The PDK used here is IHP SG13G2 with a modified .lib file: the timing, capacitance and power values were changed, while the .lef, .gds and wire RC files are unchanged. All results below are for the modified .lib, and differ from what the original PDK gives.

## src/rtl/mux_scan_ctrl.sv

```systemverilog
//------------------------------------------------------------------------------
// Module      : mux_scan_ctrl
// Description : Scan sequencer for the 10:1 select mux and the 8-LED display.
//               It steps sel through the enabled channels and holds each one
//               for DWELL cycles so the mux output can settle. At the end of
//               the hold it captures y_in into sample. led shows scan progress
//               while busy and shows the result when idle.
//               Optional: `define MUX_SCAN_CONTINUOUS_EN to restart a new scan
//               straight from DONE while start is held high.
// Revision    : 1.0 - initial release
//------------------------------------------------------------------------------
`default_nettype none

module mux_scan_ctrl #(
  parameter int NUM_CH = 10,
  parameter int DWELL  = 4,
  parameter int SEL_W  = 4
) (
  input  logic              clk,
  input  logic              rst,
  input  logic              start,
  input  logic [NUM_CH-1:0] en_mask,
  input  logic              y_in,
  output logic [SEL_W-1:0]  sel,
  output logic [NUM_CH-1:0] sample,
  output logic              busy,
  output logic              done,
  output logic [7:0]        led
);

  localparam int CNT_W = (DWELL > 1) ? $clog2(DWELL) : 1;
  localparam logic [SEL_W-1:0] C_LAST_SEL = SEL_W'(NUM_CH - 1);
  localparam logic [CNT_W-1:0] C_CNT_LAST = CNT_W'(DWELL - 1);

  typedef enum logic [1:0] {
    S_IDLE = 2'd0,
    S_SCAN = 2'd1,
    S_DONE = 2'd2
  } state_t;

  state_t            r_state;
  logic [NUM_CH-1:0] r_mask;
  logic [CNT_W-1:0]  r_cnt;

  logic              w_last_ch;
  logic              w_ch_en;
  logic              w_ch_end;
  logic [15:0]       w_sel_pad;
  logic [15:0]       w_sample_pad;

  // The current channel is finished after a one-cycle skip when it is
  // disabled. When it is enabled, it is finished on the last dwell cycle.
  assign w_last_ch    = (sel == C_LAST_SEL);
  assign w_ch_en      = r_mask[sel];
  assign w_ch_end     = !w_ch_en || (r_cnt == C_CNT_LAST);
  assign w_sel_pad    = 16'(sel);
  assign w_sample_pad = 16'(sample);

  // Scan state machine: mask latch, channel stepping, dwell count and capture.
  always_ff @(posedge clk) begin
    if (rst) begin
      r_state <= S_IDLE;
      r_mask  <= '0;
      r_cnt   <= '0;
      sel     <= '0;
      sample  <= '0;
      busy    <= 1'b0;
      done    <= 1'b0;
    end else begin
      case (r_state)
        S_IDLE: begin
          done <= 1'b0;
          if (start) begin
            r_state <= S_SCAN;
            r_mask  <= en_mask;
            sel     <= '0;
            r_cnt   <= '0;
            sample  <= '0;
            busy    <= 1'b1;
          end
        end

        S_SCAN: begin
          if (w_ch_end) begin
            if (w_ch_en) begin
              sample[sel] <= y_in;
            end
            r_cnt <= '0;
            if (w_last_ch) begin
              // sel returns to 0 here, so it never takes the value NUM_CH.
              r_state <= S_DONE;
              sel     <= '0;
              busy    <= 1'b0;
              done    <= 1'b1;
            end else begin
              sel <= sel + 1'b1;
            end
          end else begin
            r_cnt <= r_cnt + 1'b1;
          end
        end

        S_DONE: begin
          done <= 1'b0;
          sel  <= '0;
`ifdef MUX_SCAN_CONTINUOUS_EN
          // Back-to-back scan. sample is kept and each bit is overwritten
          // when its channel is captured again.
          if (start) begin
            r_state <= S_SCAN;
            r_mask  <= en_mask;
            r_cnt   <= '0;
            busy    <= 1'b1;
          end else begin
            r_state <= S_IDLE;
          end
`else
          r_state <= S_IDLE;
`endif
        end

        default: begin
          r_state <= S_IDLE;
          busy    <= 1'b0;
          done    <= 1'b0;
        end
      endcase
    end
  end

  // LED bus is built from registered state. It shows a one-hot position while
  // busy (channels 8 and 9 wrap onto LEDs 0 and 1) and the result otherwise.
  always_ff @(posedge clk) begin
    if (rst) begin
      led <= '0;
    end else if (busy) begin
      led <= 8'b1 << w_sel_pad[2:0];
    end else begin
      led <= w_sample_pad[7:0];
    end
  end

endmodule

`default_nettype wire

```

## config.mk

```make
export PLATFORM = ihp-sg13g2
export DESIGN_NAME = mux_scan_ctrl
export DESIGN_NICKNAME = d
export VERILOG_FILES = /design/src/rtl/mux_scan_ctrl.sv
export SDC_FILE = /design/constraint.sdc
export NUM_CORES = 1
export LEC_CHECK = 0
export BUFFER_PORTS_ARGS = -buffer_cell sg13g2_buf_2
export CAP_MARGIN = 20
export CORE_MARGIN = 22
export CORE_UTILIZATION = 50
export CTS_CLUSTER_DIAMETER = 100
export DETAILED_ROUTE_END_ITERATION = 8
export LIB_FILES = /design/modified/sg13g2_stdcell_typ_1p20V_25C.lib
export PLACE_DENSITY = 0.8
export SLEW_MARGIN = 5
export SYNTH_ARGS = -nofsm -noshare
export SYNTH_HDL_FRONTEND = slang
export SYNTH_SLANG_ARGS = --single-unit
```

## constraint.sdc

```tcl
create_clock -name clk -period 1.75 [get_ports clk]
set_clock_uncertainty 0.15 [all_clocks]
set_input_delay 0.4375 -clock clk [delete_from_list [all_inputs] [get_ports clk]]
set_output_delay 0.4375 -clock clk [all_outputs]
set_load 0.01 [all_outputs]
```

## ihp-sg13g2_excerpts/config.mk

```make
# Excerpt of ihp-sg13g2/config.mk
# The design's config.mk overrides what is set with ?=.
export DONT_USE_CELLS += \
sg13g2_lgcp_1 \
sg13g2_sighold \
sg13g2_slgcp_1 \
sg13g2_dfrbp_2
export MIN_ROUTING_LAYER    ?= Metal2
export MAX_ROUTING_LAYER    ?= Metal5
```

## ihp-sg13g2_excerpts/tech.lef

```lef
# Excerpt of ihp-sg13g2/lef/sg13g2_tech.lef
LAYER Metal2
  TYPE ROUTING ;
  DIRECTION VERTICAL ;
  PITCH 0.48 ;
  WIDTH 0.20 ;
END Metal2
LAYER Metal3
  TYPE ROUTING ;
  DIRECTION HORIZONTAL ;
  PITCH 0.42 ;
  WIDTH 0.20 ;
END Metal3
LAYER Metal4
  TYPE ROUTING ;
  DIRECTION VERTICAL ;
  PITCH 0.48 ;
  WIDTH 0.20 ;
END Metal4
LAYER Metal5
  TYPE ROUTING ;
  DIRECTION HORIZONTAL ;
  PITCH 0.42 ;
  WIDTH 0.20 ;
END Metal5
# Excerpt of ihp-sg13g2/lef/sg13g2_stdcell.lef
SITE CoreSite
  CLASS CORE ;
  SIZE 0.48 BY 3.78 ;
END CoreSite
```

## ihp-sg13g2_excerpts/setRC.tcl

```tcl
# Excerpt of ihp-sg13g2/setRC.tcl
# kohm/um and pF/um, for estimates until the routed wires are extracted.
set_layer_rc -layer Metal2 -resistance 2.53519E-03 -capacitance 1.69121E-04
set_layer_rc -layer Metal3 -resistance 1.54329E-03 -capacitance 1.82832E-04
set_layer_rc -layer Metal4 -resistance 6.31424E-04 -capacitance 1.66454E-04
set_layer_rc -layer Metal5 -resistance 6.84051E-04 -capacitance 8.57431E-05
set_wire_rc -signal -resistance 2.07259E-03 -capacitance 1.73072E-04
set_wire_rc -clock -resistance 2.48603E-03 -capacitance 1.44812E-04
```

## ihp-sg13g2_excerpts/modified/cells.lib

```liberty
/* Modified .lib (not the original IHP SG13G2 values) */
/* Excerpt of the modified library that the flow read. It holds, for a selection of cell families,
   the type with the most instances after synthesis of the first run. It also covers part of the
   worst setup path after synthesis of the first run. Some of that path's arcs have their delay
   table, with only the index points near the path's slews and loads. Where several tables fit an
   arc's edges, the slowest sets its delay; tables that set no delay on this path are left out.
   Further tables are examples, with their first few index points only. Other cells, attributes and
   tables are omitted. */
/* /design/modified/sg13g2_stdcell_typ_1p20V_25C.lib (modified) */
library (sg13g2_stdcell_typ_1p20V_25C) {
  delay_model : table_lookup;
  capacitive_load_unit (1,pf);
  leakage_power_unit : "1pW";
  time_unit : "1ns";
  voltage_unit : "1V";
  nom_voltage : 1.2;
  power_lut_template (POWER_7x7ds1) {
    variable_1 : input_transition_time;
    variable_2 : total_output_net_capacitance;
  }
  lu_table_template (TIMING_DELAY_7x7ds1) {
    variable_1 : input_net_transition;
    variable_2 : total_output_net_capacitance;
  }
  power_lut_template (passive_POWER_7x1ds1) {
    variable_1 : input_transition_time;
  }
  cell (sg13g2_a21oi_1) {
    area : 9.072;
    cell_leakage_power : 117.911;
    pin (Y) {
      direction : "output";
      function : "!((A1*A2)+B1)";
    }
    pin (A1) {
      direction : "input";
      capacitance : 0.00277281;
    }
    pin (A2) {
      direction : "input";
      capacitance : 0.00280553;
    }
    pin (B1) {
      direction : "input";
      capacitance : 0.00264803;
    }
  }
  cell (sg13g2_a22oi_1) {
    area : 10.8486;
    pin (Y) {
      direction : "output";
      function : "!((A1*A2)+(B1*B2))";
      timing () {
        related_pin : "B1";
        timing_sense : negative_unate;
        timing_type : combinational;
        when : "(A1 * !A2)";
        cell_fall (TIMING_DELAY_7x7ds1) {
          index_1 ("0.0186, 0.0966");
          index_2 ("0.001, 0.0234, 0.039");
          values ( \
            "0.0585414, 0.197459, 0.292699", \
            "0.0969601, 0.252965, 0.349314" \
          );
        }
      }
    }
    pin (A1) {
      direction : "input";
      capacitance : 0.00285532;
    }
    pin (A2) {
      direction : "input";
      capacitance : 0.00284803;
    }
    pin (B1) {
      direction : "input";
      capacitance : 0.00279484;
    }
    pin (B2) {
      direction : "input";
      capacitance : 0.00277416;
    }
  }
  cell (sg13g2_and2_1) {
    area : 9.072;
    cell_leakage_power : 178.893;
    pin (X) {
      direction : "output";
      function : "(A*B)";
      timing () {
        related_pin : "A";
        timing_sense : positive_unate;
        timing_type : combinational;
        cell_rise (TIMING_DELAY_7x7ds1) {
          index_1 ("0.0186, 0.0966");
          index_2 ("0.001, 0.0234, 0.039");
          values ( \
            "0.0749162, 0.152643, 0.202027", \
            "0.111291, 0.190117, 0.239415" \
          );
        }
      }
    }
    pin (A) {
      direction : "input";
      capacitance : 0.00223745;
    }
    pin (B) {
      direction : "input";
      capacitance : 0.00223179;
    }
  }
  cell (sg13g2_buf_1) {
    area : 7.2576;
    cell_leakage_power : 114.73;
    pin (X) {
      direction : "output";
      function : "A";
    }
    pin (A) {
      direction : "input";
      capacitance : 0.00162964;
    }
  }
  cell (sg13g2_buf_8) {
    area : 23.5872;
    pin (X) {
      direction : "output";
      function : "A";
      timing () {
        related_pin : "A";
        timing_sense : positive_unate;
        timing_type : combinational;
        cell_rise (TIMING_DELAY_7x7ds1) {
          index_1 ("0.0186, 0.0966, 0.174, 0.3294");
          index_2 ("0.001, 0.1872");
          values ( \
            "0.0921862, 0.212373", \
            "0.15457, 0.276697", \
            "0.195155, 0.320522", \
            "0.253843, 0.386574" \
          );
        }
      }
    }
    pin (A) {
      direction : "input";
      capacitance : 0.00616736;
    }
  }
  cell (sg13g2_dfrbpq_1) {
    area : 48.9888;
    cell_leakage_power : 474.78;
    pin (Q) {
      direction : "output";
      function : "IQ";
      timing () {
        related_pin : "CLK";
        timing_sense : non_unate;
        timing_type : rising_edge;
        cell_rise (TIMING_DELAY_7x7ds1) {
          index_1 ("0.0186, 0.0966");
          index_2 ("0.001, 0.0234");
          values ( \
            "0.14537, 0.206047", \
            "0.180311, 0.241523" \
          );
        }
      }
    }
    pin (CLK) {
      direction : "input";
      capacitance : 0.00188338;
      internal_power () {
        rise_power (passive_POWER_7x1ds1) {
          index_1 ("0.0186, 0.0966, 0.174");
          values ( \
            "0.010384, 0.0100209, 0.0100457" \
          );
        }
      }
    }
    pin (D) {
      direction : "input";
      capacitance : 0.000965342;
    }
    pin (RESET_B) {
      direction : "input";
      capacitance : 0.00345893;
    }
    ff (IQ,IQN) {
      clear : "RESET_B'";
      clocked_on : "CLK";
      next_state : "D";
    }
  }
  cell (sg13g2_inv_1) {
    area : 5.4432;
    cell_leakage_power : 46.6224;
    pin (Y) {
      direction : "output";
      function : "!(A)";
      timing () {
        related_pin : "A";
        timing_sense : negative_unate;
        timing_type : combinational;
        cell_rise (TIMING_DELAY_7x7ds1) {
          index_1 ("0.0186, 0.0966");
          index_2 ("0.001, 0.0234, 0.039");
          values ( \
            "0.0355769, 0.146872, 0.221677", \
            "0.0689118, 0.220366, 0.298152" \
          );
        }
      }
    }
    pin (A) {
      direction : "input";
      capacitance : 0.00206456;
    }
  }
  cell (sg13g2_mux2_1) {
    area : 18.144;
    cell_leakage_power : 288.217;
    pin (X) {
      direction : "output";
      function : "(!S*A0)+(S*A1)";
      timing () {
        related_pin : "S";
        timing_sense : negative_unate;
        timing_type : combinational;
        when : "(A0 * !A1)";
        cell_rise (TIMING_DELAY_7x7ds1) {
          index_1 ("0.0186, 0.0966, 0.174, 0.3294");
          index_2 ("0.001, 0.0234");
          values ( \
            "0.135208, 0.216221", \
            "0.17417, 0.255305", \
            "0.1984, 0.279505", \
            "0.232793, 0.313972" \
          );
        }
      }
      internal_power () {
        related_pin : "S";
        rise_power (POWER_7x7ds1) {
          index_1 ("0.0186, 0.0966");
          index_2 ("0.001, 0.0234");
          values ( \
            "0.00816909, 0.00851163", \
            "0.00808689, 0.00841206" \
          );
        }
      }
    }
    pin (A0) {
      direction : "input";
      capacitance : 0.00228005;
    }
    pin (A1) {
      direction : "input";
      capacitance : 0.00236538;
    }
    pin (S) {
      direction : "input";
      capacitance : 0.00414125;
    }
  }
  cell (sg13g2_nand2_1) {
    area : 7.2576;
    cell_leakage_power : 100.745;
    pin (Y) {
      direction : "output";
      function : "!(A*B)";
      internal_power () {
        related_pin : "B";
        rise_power (POWER_7x7ds1) {
          index_1 ("0.0186, 0.0966");
          index_2 ("0.001, 0.0234");
          values ( \
            "0.00180306, 0.00193944", \
            "0.00166205, 0.00181361" \
          );
        }
      }
    }
    pin (A) {
      direction : "input";
      capacitance : 0.0024819;
    }
    pin (B) {
      direction : "input";
      capacitance : 0.00256118;
    }
  }
  cell (sg13g2_nand4_1) {
    area : 10.8864;
    pin (Y) {
      direction : "output";
      function : "!(A*B*C*D)";
      timing () {
        related_pin : "C";
        timing_sense : negative_unate;
        timing_type : combinational;
        cell_fall (TIMING_DELAY_7x7ds1) {
          index_1 ("0.0186, 0.0966");
          index_2 ("0.001, 0.0234");
          values ( \
            "0.0958195, 0.311108", \
            "0.126856, 0.347393" \
          );
        }
      }
    }
    pin (A) {
      direction : "input";
      capacitance : 0.00246909;
    }
    pin (B) {
      direction : "input";
      capacitance : 0.00258889;
    }
    pin (C) {
      direction : "input";
      capacitance : 0.002605;
    }
    pin (D) {
      direction : "input";
      capacitance : 0.00257943;
    }
  }
  cell (sg13g2_nor2_1) {
    area : 7.2576;
    cell_leakage_power : 58.8757;
    pin (Y) {
      direction : "output";
      function : "!(A+B)";
    }
    pin (A) {
      direction : "input";
      capacitance : 0.00237173;
    }
    pin (B) {
      direction : "input";
      capacitance : 0.00227687;
    }
  }
  cell (sg13g2_nor2b_2) {
    area : 12.7008;
    pin (Y) {
      direction : "output";
      function : "!(A+!B_N)";
      timing () {
        related_pin : "B_N";
        timing_sense : positive_unate;
        timing_type : combinational;
        cell_rise (TIMING_DELAY_7x7ds1) {
          index_1 ("0.0186, 0.0966");
          index_2 ("0.001, 0.0468, 0.078");
          values ( \
            "0.0777717, 0.211842, 0.300742", \
            "0.115418, 0.249606, 0.338788" \
          );
        }
      }
    }
    pin (A) {
      direction : "input";
      capacitance : 0.00442389;
    }
    pin (B_N) {
      direction : "input";
      capacitance : 0.00209077;
    }
  }
  cell (sg13g2_o21ai_1) {
    area : 9.072;
    cell_leakage_power : 127.906;
    pin (Y) {
      direction : "output";
      function : "!((A1+A2)*B1)";
      timing () {
        related_pin : "A1";
        timing_sense : negative_unate;
        timing_type : combinational;
        cell_rise (TIMING_DELAY_7x7ds1) {
          index_1 ("0.0186, 0.0966");
          index_2 ("0.001, 0.0234, 0.039");
          values ( \
            "0.115636, 0.386875, 0.572602", \
            "0.164953, 0.442935, 0.629153" \
          );
        }
      }
    }
    pin (A1) {
      direction : "input";
      capacitance : 0.00276467;
    }
    pin (A2) {
      direction : "input";
      capacitance : 0.00273929;
    }
    pin (B1) {
      direction : "input";
      capacitance : 0.0026319;
    }
  }
  cell (sg13g2_or2_1) {
    area : 9.072;
    cell_leakage_power : 121.789;
    pin (X) {
      direction : "output";
      function : "(A+B)";
      timing () {
        related_pin : "B";
        timing_sense : positive_unate;
        timing_type : combinational;
        cell_fall (TIMING_DELAY_7x7ds1) {
          index_1 ("0.0966, 0.174");
          index_2 ("0.001, 0.0234");
          values ( \
            "0.192303, 0.299302", \
            "0.229251, 0.338721" \
          );
        }
      }
    }
    pin (A) {
      direction : "input";
      capacitance : 0.0021725;
    }
    pin (B) {
      direction : "input";
      capacitance : 0.00202147;
    }
  }
  cell (sg13g2_tiehi) {
    area : 7.2576;
    cell_leakage_power : 44.7109;
    pin (L_HI) {
      direction : "output";
      function : "1";
    }
  }
  cell (sg13g2_xnor2_1) {
    area : 14.5152;
    cell_leakage_power : 183.081;
    pin (Y) {
      direction : "output";
      function : "!(A^B)";
      timing () {
        related_pin : "A";
        timing_sense : non_unate;
        timing_type : combinational;
        cell_rise (TIMING_DELAY_7x7ds1) {
          index_1 ("0.0186, 0.0966, 0.174");
          index_2 ("0.001, 0.0234, 0.039");
          values ( \
            "0.0647314, 0.221834, 0.328853", \
            "0.097506, 0.260114, 0.367566", \
            "0.117866, 0.293177, 0.401557" \
          );
        }
      }
    }
    pin (A) {
      direction : "input";
      capacitance : 0.004385;
    }
    pin (B) {
      direction : "input";
      capacitance : 0.00396888;
    }
  }
}
```

Results with the modified .lib:
# Use of the excerpt's cells after synthesis of the first run
# synth_cells_by_type
lib_cell,n,total_area_um2
dfrbpq_1,38,1861.6
nand2_1,32,232.2
a21oi_1,22,199.6
nor2_1,19,137.9
mux2_1,15,272.2
and2_1,14,127.0
nand4_1,11,119.8
a22oi_1,9,97.6
o21ai_1,9,81.6
buf_1,9,65.3
inv_1,7,38.1
nor2b_2,3,38.1
or2_1,2,18.1
buf_8,1,23.6
xnor2_1,1,14.5
tiehi,1,7.3
types not in the excerpt (11),28,324.8
all cells,221,3659.3

# Worst setup path after synthesis of the first run, arc by arc
# No wires, ideal clock.
# synth_path_start
path_kind,reg-to-reg
launch_clock_arrival_ns,0.0000
# synth_path_arcs
lib_cell,pins,edge_in_out,in_slew_ns,load_cap_pF,cell_delay_ns
dfrbpq_1,CLK -> Q,rise -> rise,0.0000,0.0225,0.1951
buf_16,A -> X,rise -> rise,0.0926,0.0327,0.1618
nor2b_2,B_N -> Y,rise -> rise,0.0421,0.0138,0.1264
a22oi_1,B1 -> Y,rise -> fall,0.0796,0.0047,0.1135
or2_1,B -> X,fall -> fall,0.0979,0.0106,0.2390
a21oi_2,A1 -> Y,fall -> rise,0.0834,0.0144,0.1559
buf_8,A -> X,rise -> rise,0.1355,0.0269,0.1922
nand4_1,C -> Y,rise -> fall,0.0532,0.0041,0.1397
mux2_1,S -> X,fall -> rise,0.1170,0.0010,0.1804
# synth_capture
arrival_time_ns,1.5041
required_time_ns,1.4897
setup_slack_ns,-0.0144

Results with the modified .lib:
==> run_results.csv, run 1 <==
group,metric,value,unit
hold_path,hold_depth,3,
sta,period_share,0.997,
routing,first_pass_iters,4,
hold_path,hp-class,"in2reg",
grt,busiest_layer,"Metal2",
pwr,combPwrFrac,0.071,
pwr,p_sw,0.233,mW
critical_path,r2r_slack,0.005,ns
critical_path,end_kind,"flip-flop",
clock_network,cts_tree,"built",
floorplanning,placementRows,22,
sta,rsz0062_at_grt,"true",
grt,grt_remaining_overflow,0,
final_layout,antennaDiodeCount,0,
pwr,leakage,151,nW
critical_path,r2r_end,"sample[8]$_SDFFE_PP0P_",
sta,max_clock_freq,573,MHz
grt,grt_max_degree,9,
synth,yosysWarnings,1,
clock_network,path_clk_slew,0.07,ns
place,numPortBuffers,37,
critical_path,worst_ep_required_time,1.87,ns
critical_path,critPathMaxFanout,8,
sta,slew_viol_final,0,
synth,synth_ff_type,"dfrbpq_1",
grt,grt_use_metal3,0.0899,
sta,tns,0,ns
critical_path,cp-start-kind,"flip-flop",
pwr,power.share.clock,0.268,
routing,drc_errors,0,
pwr,p_sw_frac,0.137,
routing,wl_metal3,2900,um
critical_path,reg2reg_from,"sel[1]$_SDFFE_PP0P_",
final_layout,num-nets-final,340,
pwr,vdd_drop_max,2.42,mV
grt,use_metal4,0.00202,
routing,avgRoutedWirePerCell,21.1,um
floorplanning,n_tap_cell,0,
sta,setup_violations,0,
synth,syn_area_per_cell,16.6,um^2
synth,synth.ff_latch_count,38,
hold_path,min_to,"r_mask[9]$_SDFFE_PP0P_",
routing,ant_nets,0,
pwr,seq_power_share,0.661,
critical_path,crit_type,"reg2reg",
clock_network,clockBufferDepth,2,
clock_network,cts_sinks,38,
final_layout,drive_gt1_frac,0.187,
routing,totalWireLength,7000,um
pwr,total_power,1.71,mW
synth,netlist_instances,221,
grt,antenna_found_initial,0,
critical_path,crit_arrival,1.87,ns
routing,viasPerCell,5.39,
floorplanning,die_h,130,um
clock_network,clkLatencyLatePin,0.38,ns
synth,ys_seq_area_frac,0.509,
hold_path,min_from,"en_mask[9]",
sta,hold_violations,0,
synth,syn_area,0.00366,mm^2
place,place_hpwl,5450,um
floorplanning,start_util,0.515,
clock_network,cts_inserted_buffers,9,
sta,drv_fanout,0,
critical_path,rr_worst_depth,7,
floorplanning,die_w,130,um
routing,first_iter_violations,104,
grt,grtUsagemetal2,0.153,
clock_network,cts-root-buf,"buf_4",
floorplanning,dieArea,0.0168,mm^2
routing,route.metal4.wl,351,um
floorplanning,core_region_area,0.00711,mm^2
place,gp_congestion,0.484,
sta,fin_crit,1.75,ns
final_layout,area_growth,25.4,%
pwr,internal_power,1.47,mW
floorplanning,boundaryPins,38,
outcome,outcome,"complete, no violations",
sta,worst_slew_pin_slew,0.284,ns
routing,metal2_length,3750,um
pwr,p_per_area,372,mW/mm^2
clock_network,htreeDepth,3,
sta,slew_headroom,0.887,
clock_network,cts_hold_buf,0,
grt,grt_pass1_wl,10700,um
synth,ys_types,27,
grt,grt_usage,0.0591,
flow_run,maxCapViolCount,0,
routing,dr_total_vias,1785,
grt,grt_pass1_vias,1751,
## stage by stage
step                      utilization  area, um^2  worst slack [ns]  std cells  hold slack, ns
after detailed placement        0.605        4300          -0.00640        308           0.159
after CTS                       0.632        4490           -0.0216        324           0.123
after global placement          0.605        4300            0.0659        308           0.152
after floorplan                     -        3940            0.0179        258           0.139
after global routing            0.646        4590            -0.122        331           0.112
final                           0.646        4590           0.00459        331           0.143
## sequential cells by signal, indices dropped and copies added (netlist names)
name,cells
led,8
r_mask,10
r_cnt,2
busy,1
done,1
r_state,2
sel,4
sample,10
## Yosys cell counts (2+ instances only)
cell	number	area share
nor2b_2	3	0.010
buf_4	2	0.0079
nor2b_1	5	0.012
inv_1	7	0.010
buf_1	9	0.018
and2_1	14	0.035
nand3b_1	2	0.0069
dfrbpq_1	38	0.51
o21ai_1	9	0.022
nand2b_1	3	0.0074
a21oi_1	22	0.055
nor2_1	19	0.038
or2_1	2	0.0050
nand4_1	11	0.033
mux2_1	15	0.074
nand3_1	6	0.015
nor3_1	5	0.012
a22oi_1	9	0.027
nand2_1	32	0.063
## cells in the final DEF (no fill, tap or decap), drive strengths merged
cell type  instances
a21oi             23
a221oi             1
a22oi              9
and2              14
and4               1
buf               85
dfrbpq            38
inv                9
mux2              15
nand2             32
nand2b             3
nand3              6
nand3b             2
nand4             11
nor2              19
nor2b              8
nor3               5
o21ai              9
or2                2
tiehi             38
xnor2              1
## routing by layer
metal / share of wire / vias up
Metal1: - / 972
Metal2: 0.54 / 760
Metal3: 0.41 / 53
Metal4: 0.050 / 0
Metal5: 0 / -
## cells by family after synthesis
| family | count (synthesis) | synth area share |
|---|---|---|
| simple gates | 103 | 0.242 |
| compound gates | 42 | 0.111 |
| flops | 38 | 0.509 |
| buf+inv | 21 | 0.0575 |
| mux | 15 | 0.0744 |
| xor+xnor | 1 | 0.00397 |
| other cells | 1 | 0.00198 |
## worst max-delay path: stages (launching register included)
cell and delay [ns]:
dfrbpq_2 0.23, nor2b_2 0.13, a22oi_1 0.12, or2_1 0.26
a21oi_2 0.17, buf_8 0.19, nand4_1 0.18, mux2_1 0.21
## final cells by class
class	instances	area, um^2
multi-input combinational	161	1590
sequential	38	1870
clock inverter	2	10.9
tie	38	276
clock buffer	14	167
inverter	7	38.1
timing repair buffer	71	642
fill	380	2520
## power groups by stage
| stage | sequential [mW] | combinational (mW) | clock [mW] |
|---|---|---|---|
| 5_1_grt | 1.13 | 0.136 | 0.513 |
| 3_3_place_gp | 1.15 | 0.110 | 0 |
| 4_1_cts | 1.13 | 0.114 | 0.475 |
| 2_1_floorplan | 1.15 | 0.0727 | 0 |
| 6_report | 1.13 | 0.121 | 0.458 |
| 3_5_place_dp | 1.15 | 0.112 | 0 |
## worst max-delay path by stage
stage / from / to / slack (ns) / depth (start not counted)
floorplan: sel[1]$_SDFFE_PP0P_ / sample[5]$_SDFFE_PP0P_ / 0.02 / 8
global placement: sel[1]$_SDFFE_PP0P_ / sample[8]$_SDFFE_PP0P_ / 0.07 / 7
detailed placement: sel[3]$_SDFFE_PP0P_ / sample[0]$_SDFFE_PP0P_ / -0.006 / 8
CTS: sel[3]$_SDFFE_PP0P_ / sample[0]$_SDFFE_PP0P_ / -0.02 / 8
global route: sel[1]$_SDFFE_PP0P_ / sel[1]$_SDFFE_PP0P_ / -0.12 / 7
finish: sel[1]$_SDFFE_PP0P_ / sample[8]$_SDFFE_PP0P_ / 0.005 / 7
## timing repair
item / CTS / global route
setup buffers: 0 / 7
endpoints found under the setup margin: 4 / 12
resized for setup: 2 / 8
pin swaps: 0 / 6
No activity file was read; power rests on OpenSTA's default activity.
==> run 2, diff against run 1 <==
--- a/config.mk
+++ b/config.mk
@@ -12,6 +12,7 @@
 export CTS_CLUSTER_DIAMETER = 100
 export DETAILED_ROUTE_END_ITERATION = 8
 export LIB_FILES = /design/modified/sg13g2_stdcell_typ_1p20V_25C.lib
+export MAX_ROUTING_LAYER = Metal4
 export PLACE_DENSITY = 0.8
 export SLEW_MARGIN = 5
 export SYNTH_ARGS = -nofsm -noshare
Results with the modified .lib:
==> run 2 against run 1 <==
  * Critical path depth unchanged
  * Die area unchanged
  * First-iteration DRC count down 23%
  * Critical path type unchanged
  * Sequential cell count unchanged
  * Sequential share of layout area unchanged
  * Clock power about the same
  * Highest routed layer unchanged
  * Non-clock buffer count unchanged
  * Core utilization unchanged
  * Register-to-register slack better by 0.02 ns
  * Critical endpoint unchanged
==> run_results.csv, run 2 (synthesis results as in run 1) <==
group,metric,value,unit
routing,ant_nets,0,
routing,dr_total_vias,1787,
critical_path,path_cells,"nor2b_2 -> a22oi_1 -> or2_1 -> a21oi_2 -> buf_8 -> nand4_1 -> mux2_1",
sta,drv_fanout,0,
grt,grt_pass1_wl,10700,um
sta,hold_violations,0,
final_layout,final_cell_mix,"39 x buf_2, 38 x tiehi, 34 x dfrbpq_1",
floorplanning,placementRows,22,
clock_network,cts-root-buf,"buf_4",
sta,worst_slew_pin_slew,0.287,ns
routing,first_pass_iters,4,
critical_path,r2r_slack,0.02,ns
final_layout,drive_gt1_frac,0.187,
routing,avgRoutedWirePerCell,21.2,um
critical_path,slowest_stage,"or2_1",
hold_path,hp-class,"in2reg",
critical_path,r2r_end,"sample[8]$_SDFFE_PP0P_",
final_layout,largest_registers,"r_mask: 10 flops, sample: 10 flops, led: 8 flops",
sta,hold_ws,0.142,ns
pwr,p_per_area,373,mW/mm^2
critical_path,end_kind,"flip-flop",
final_layout,fill_cells,380,
place,numPortBuffers,37,
final_layout,layout_commonest_cell,"buf_2",
clock_network,clockBufferDepth,2,
routing,viasPerCell,5.40,
place,place_hpwl,5450,um
floorplanning,core_region_area,0.00711,mm^2
final_layout,num-nets-final,340,
grt,grt_pass1_vias,1765,
sta,period_share,0.989,
critical_path,critPathBufInv,1,
routing,drc_errors,0,
pwr,leakage,151,nW
pwr,total_power,1.71,mW
critical_path,cp-start-kind,"flip-flop",
final_layout,antennaDiodeCount,0,
hold_path,hold_depth,3,
pwr,vdd_drop_max,2.42,mV
critical_path,cp.depth,7,
clock_network,clkLatencyLatePin,0.38,ns
sta,fin_crit,1.73,ns
floorplanning,n_tap_cell,0,
final_layout,area_growth,25.4,%
clock_network,cts_inserted_buffers,9,
clock_network,htreeDepth,3,
floorplanning,start_util,0.515,
sta,setup_violations,0,
sta,slew_headroom,0.886,
critical_path,worst_ep_required_time,1.87,ns
place,gp_congestion,0.595,
routing,first_iter_violations,80,
grt,grt_remaining_overflow,0,
floorplanning,die_w,130,um
critical_path,crit_family,"simple AND/OR/NAND/NOR gates",
floorplanning,die_h,130,um
critical_path,startpoint,"sel[1]$_SDFFE_PP0P_",
grt,grt_max_degree,9,
routing,totalWireLength,7010,um
critical_path,crit_arrival,1.85,ns
critical_path,critPathMaxFanout,8,
hold_path,min_from,"en_mask[9]",
grt,grt_usage,0.0826,
flow_run,maxCapViolCount,0,
floorplanning,dieArea,0.0168,mm^2
sta,rsz0062_at_grt,"true",
clock_network,cts_sinks,38,
critical_path,slowest_delay,0.26,ns
critical_path,reg2reg_from,"sel[1]$_SDFFE_PP0P_",
sta,max_clock_freq,578,MHz
grt,antenna_found_initial,0,
sta,slew_viol_final,0,
critical_path,crit_type,"reg2reg",
floorplanning,boundaryPins,38,
clock_network,path_clk_slew,0.07,ns
critical_path,rr_worst_depth,7,
outcome,outcome,"complete, no violations",
hold_path,min_to,"r_mask[9]$_SDFFE_PP0P_",
clock_network,cts_tree,"built",
## run 2: cell type report
class,count,area [um^2],area share
clock buffer,14,167,0.0364
clock inverter,2,10.9,0.00237
inverter,7,38.1,0.00830
multi-input combinational,161,1590,0.346
sequential,38,1870,0.407
tie,38,276,0.0601
timing repair buffer,71,642,0.140
## run 2: timing repair
action                     in CTS  in global routing
setup endpoints to repair       4                 12
hold buffers                    0                  0
pin swaps                       0                  6
gates resized for setup         2                  8
setup buffers                   0                  7
## run 2: metal layers
metal   GRT usage  part of all wire  routed length, um
Metal5          -                 0                  0
Metal4    0.00202             0.050                351
Metal3     0.0899              0.41               2900
Metal2      0.153              0.54               3760
## run 2: stage by stage
step                TNS (ns)   util  worst slack, ns  std cells  cell area (um^2)
global placement           0  0.605           0.0659        308              4300
CTS                  -0.0286  0.632          -0.0216        324              4490
detailed placement  -0.00640  0.605         -0.00640        308              4300
floorplan                  0      -           0.0179        258              3940
global route          -0.653  0.646           -0.122        331              4590
finish                     0  0.646           0.0199        331              4590
## run 2: worst reg2reg max path: stages (launching register included)
cell      delay (ns)
dfrbpq_2        0.23
nor2b_2         0.13
a22oi_1         0.12
or2_1           0.26
a21oi_2         0.17
buf_8           0.20
nand4_1         0.17
mux2_1          0.21
## run 2: power breakdown
| group | internal [mW] | switching (mW) |
|---|---|---|
| registers | 1.12 | 0.00959 |
| logic | 0.0562 | 0.0653 |
| clock network | 0.299 | 0.161 |
## run 2: worst max-delay path by stage
stage / to / slack, ns
floorplan: sample[5]$_SDFFE_PP0P_ / 0.02
global placement: sample[8]$_SDFFE_PP0P_ / 0.07
detailed placement: sample[0]$_SDFFE_PP0P_ / -0.006
CTS: sample[0]$_SDFFE_PP0P_ / -0.02
global route: sel[1]$_SDFFE_PP0P_ / -0.12
finish: sample[8]$_SDFFE_PP0P_ / 0.02
==> run 3, diff against run 2 <==
--- a/config.mk
+++ b/config.mk
@@ -8,12 +8,13 @@
 export BUFFER_PORTS_ARGS = -buffer_cell sg13g2_buf_2
 export CAP_MARGIN = 20
 export CORE_MARGIN = 22
-export CORE_UTILIZATION = 50
+export CORE_UTILIZATION = 52
+export CTS_BUF_LIST = sg13g2_buf_4
 export CTS_CLUSTER_DIAMETER = 100
 export DETAILED_ROUTE_END_ITERATION = 8
 export LIB_FILES = /design/modified/sg13g2_stdcell_typ_1p20V_25C.lib
 export MAX_ROUTING_LAYER = Metal4
-export PLACE_DENSITY = 0.8
+export PLACE_DENSITY = 0.82
 export SLEW_MARGIN = 5
 export SYNTH_ARGS = -nofsm -noshare
 export SYNTH_HDL_FRONTEND = slang
Results with the modified .lib:
==> run 3 against run 2 <==
  * The run now ends with negative setup slack unresolved
  * Non-clock buffer count up 9
  * Worst hold slack hardly changed
  * Die area shrank 2.5%
  * Core utilization is 2.6 points higher
  * Worst setup slack got worse by 0.11 ns
  * Cell count up 2.7%
  * Critical endpoint is now sample[9]$_SDFFE_PP0P_
  * Sequential power is essentially flat
  * Sequential cell count is the same
  * Register-to-register slack lost 0.11 ns
  * Global-route usage is 0.83 points higher
  * Highest routed layer unchanged
  * Final area rose by 1.7%
  * First-iteration DRC count is 26% higher
==> run_results.csv, run 3 (synthesis results as in run 1) <==
group,metric,value,unit
place,numPortBuffers,37,
floorplanning,core_region_area,0.00695,mm^2
routing,avgRoutedWirePerCell,22.2,um
floorplanning,die_h,128,um
place,placedCellCount,310,
clock_network,cts_inserted_buffers,9,
outcome,violations,"negative setup slack",
clock_network,path_clk_slew,0.07,ns
critical_path,end_kind,"flip-flop",
sta,hold_violations,0,
floorplanning,dieArea,0.0164,mm^2
routing,totalWireLength,7560,um
sta,max_clock_freq,543,MHz
final_layout,fin_cells,340,
sta,slew_headroom,0.893,
pwr,p_sw_frac,0.144,
clock_network,htreeDepth,3,
grt,grt_max_degree,9,
place,gp_congestion,0.624,
sta,period_share,1.05,
final_layout,largest_registers,"r_mask: 10 flops, sample: 10 flops, led: 8 flops",
routing,drc_errors,0,
routing,viasPerCell,5.65,
critical_path,critPathMaxFanout,8,
floorplanning,die_w,128,um
routing,ant_nets,0,
routing,dr_total_vias,1921,
grt,grt_remaining_overflow,0,
pwr,p_sw,0.244,mW
sta,drv_fanout,0,
pwr,leakage,138,nW
final_layout,layout_commonest_cell,"buf_2",
sta,hold_ws,0.142,ns
place,pre_cts_slack,-0.0779,ns
critical_path,crit_arrival,1.97,ns
final_layout,multi_input_area,0.00161,mm^2
flow_run,maxCapViolCount,0,
critical_path,crit_type,"reg2reg",
final_layout,area_growth,27.5,%
sta,fin_crit,1.84,ns
pwr,internal_power,1.45,mW
final_layout,final_cell_mix,"41 x buf_2, 38 x tiehi, 36 x dfrbpq_1, 36 x buf_1, 31 x nand2_1",
outcome,outcome,"finished with violations",
clock_network,clkLatencyLatePin,0.39,ns
final_layout,register_area,0.00187,mm^2
place,place_hpwl,5750,um
clock_network,cts_sinks,38,
clock_network,clockBufferDepth,2,
grt,antenna_found_initial,0,
pwr,power.share.clock,0.256,
grt,grt_usage,0.0909,
hold_path,hp-class,"in2reg",
pwr,combPwrFrac,0.077,
critical_path,cp-start-kind,"flip-flop",
pwr,vdd_drop_max,2.98,mV
floorplanning,start_util,0.527,
floorplanning,n_tap_cell,0,
sta,setup_slack,-0.0903,ns
final_layout,drive_gt1_frac,0.197,
grt,grt_pass1_wl,11500,um
sta,rsz0062_at_grt,"true",
floorplanning,boundaryPins,38,
grt,grt_pass1_vias,1817,
clock_network,cts_tree,"built",
final_layout,antennaDiodeCount,0,
pwr,p_per_area,363,mW/mm^2
sta,worst_slew_pin_slew,0.267,ns
routing,first_iter_violations,101,
critical_path,worst_ep_required_time,1.88,ns
floorplanning,placementRows,22,
final_layout,num-nets-final,349,
routing,first_pass_iters,4,
pwr,seq_power_share,0.667,
sta,slew_viol_final,0,
sta,setup_violations,12,
clock_network,cts-root-buf,"buf_4",
final_layout,fill_cells,369,
pwr,total_power,1.69,mW
[run 3: cell count changes in the layout (fill, tap and decap cells not counted)]
cell	change
buf_4	-1
nand2_2	+1
nor2_1	-1
dfrbpq_2	-2
nand2_1	-1
buf_1	+3
nor2_2	+1
a21oi_1	-4
buf_2	+2
a21oi_2	+4
dfrbpq_1	+2
inv_1	+5
[run 3: critical path, stage by stage, from the launching register on]
cell	delay, ns
dfrbpq_2	0.21
buf_1	0.14
nor2b_2	0.08
a22oi_1	0.14
or2_1	0.24
a21oi_2	0.19
buf_8	0.20
buf_1	0.17
a21oi_2	0.11
nand2b_1	0.12
[run 3: path summary, 6_finish.rpt]
kind,slack (ns),to,from,cells after the start
setup / recovery,-0.09,sample[9]$_SDFFE_PP0P_,sel[1]$_SDFFE_PP0P_,9
hold / removal,0.14,r_mask[2]$_SDFFE_PP0P_,en_mask[2],3
setup reg to reg,-0.09,sample[9]$_SDFFE_PP0P_,sel[1]$_SDFFE_PP0P_,9
hold reg to reg,0.17,r_mask[2]$_SDFFE_PP0P_,r_mask[2]$_SDFFE_PP0P_,2
[run 3: metrics by stage]
stage          cell area, um^2  setup TNS [ns]   util
2_1_floorplan             3940               0      -
5_1_grt                   4670           -1.92  0.672
6_report                  4670          -0.473  0.672
3_3_place_gp              4310               0  0.620
4_1_cts                   4590         -0.0889  0.661
3_5_place_dp              4310          -0.533  0.620
[run 3: layout make-up]
type,count,area share
Clock inverter,7,0.00816
Inverter,7,0.00816
Sequential cell,38,0.400
Tie cell,38,0.0591
Clock buffer,9,0.0280
Multi-Input combinational cell,161,0.346
Timing Repair Buffer,80,0.151
[run 3: repair_timing]
item | CTS | global route
setup buffers | 9 | 5
endpoints found under the setup margin | 11 | 19
hold endpoints to repair | 0 | 0
gates resized for setup | 6 | 11
hold buffers | 0 | 0
pin swaps | 4 | 13
[run 3: metal layers]
layer	routed length, um	share of wire	track usage	vias up
Metal1	-	-	-	985
Metal2	4090	0.54	0.182	831
Metal3	2900	0.38	0.0865	105
Metal4	564	0.075	0.00531	0
Metal5	0	0	-	-
[run 3: power groups by stage]
stage / clock network [mW] / logic, mW / registers (mW)
global placement: 0 / 0.109 / 1.15
CTS: 0.443 / 0.122 / 1.13
finish: 0.433 / 0.130 / 1.13
detailed placement: 0 / 0.112 / 1.15
floorplan: 0 / 0.0727 / 1.15
global route: 0.476 / 0.144 / 1.13
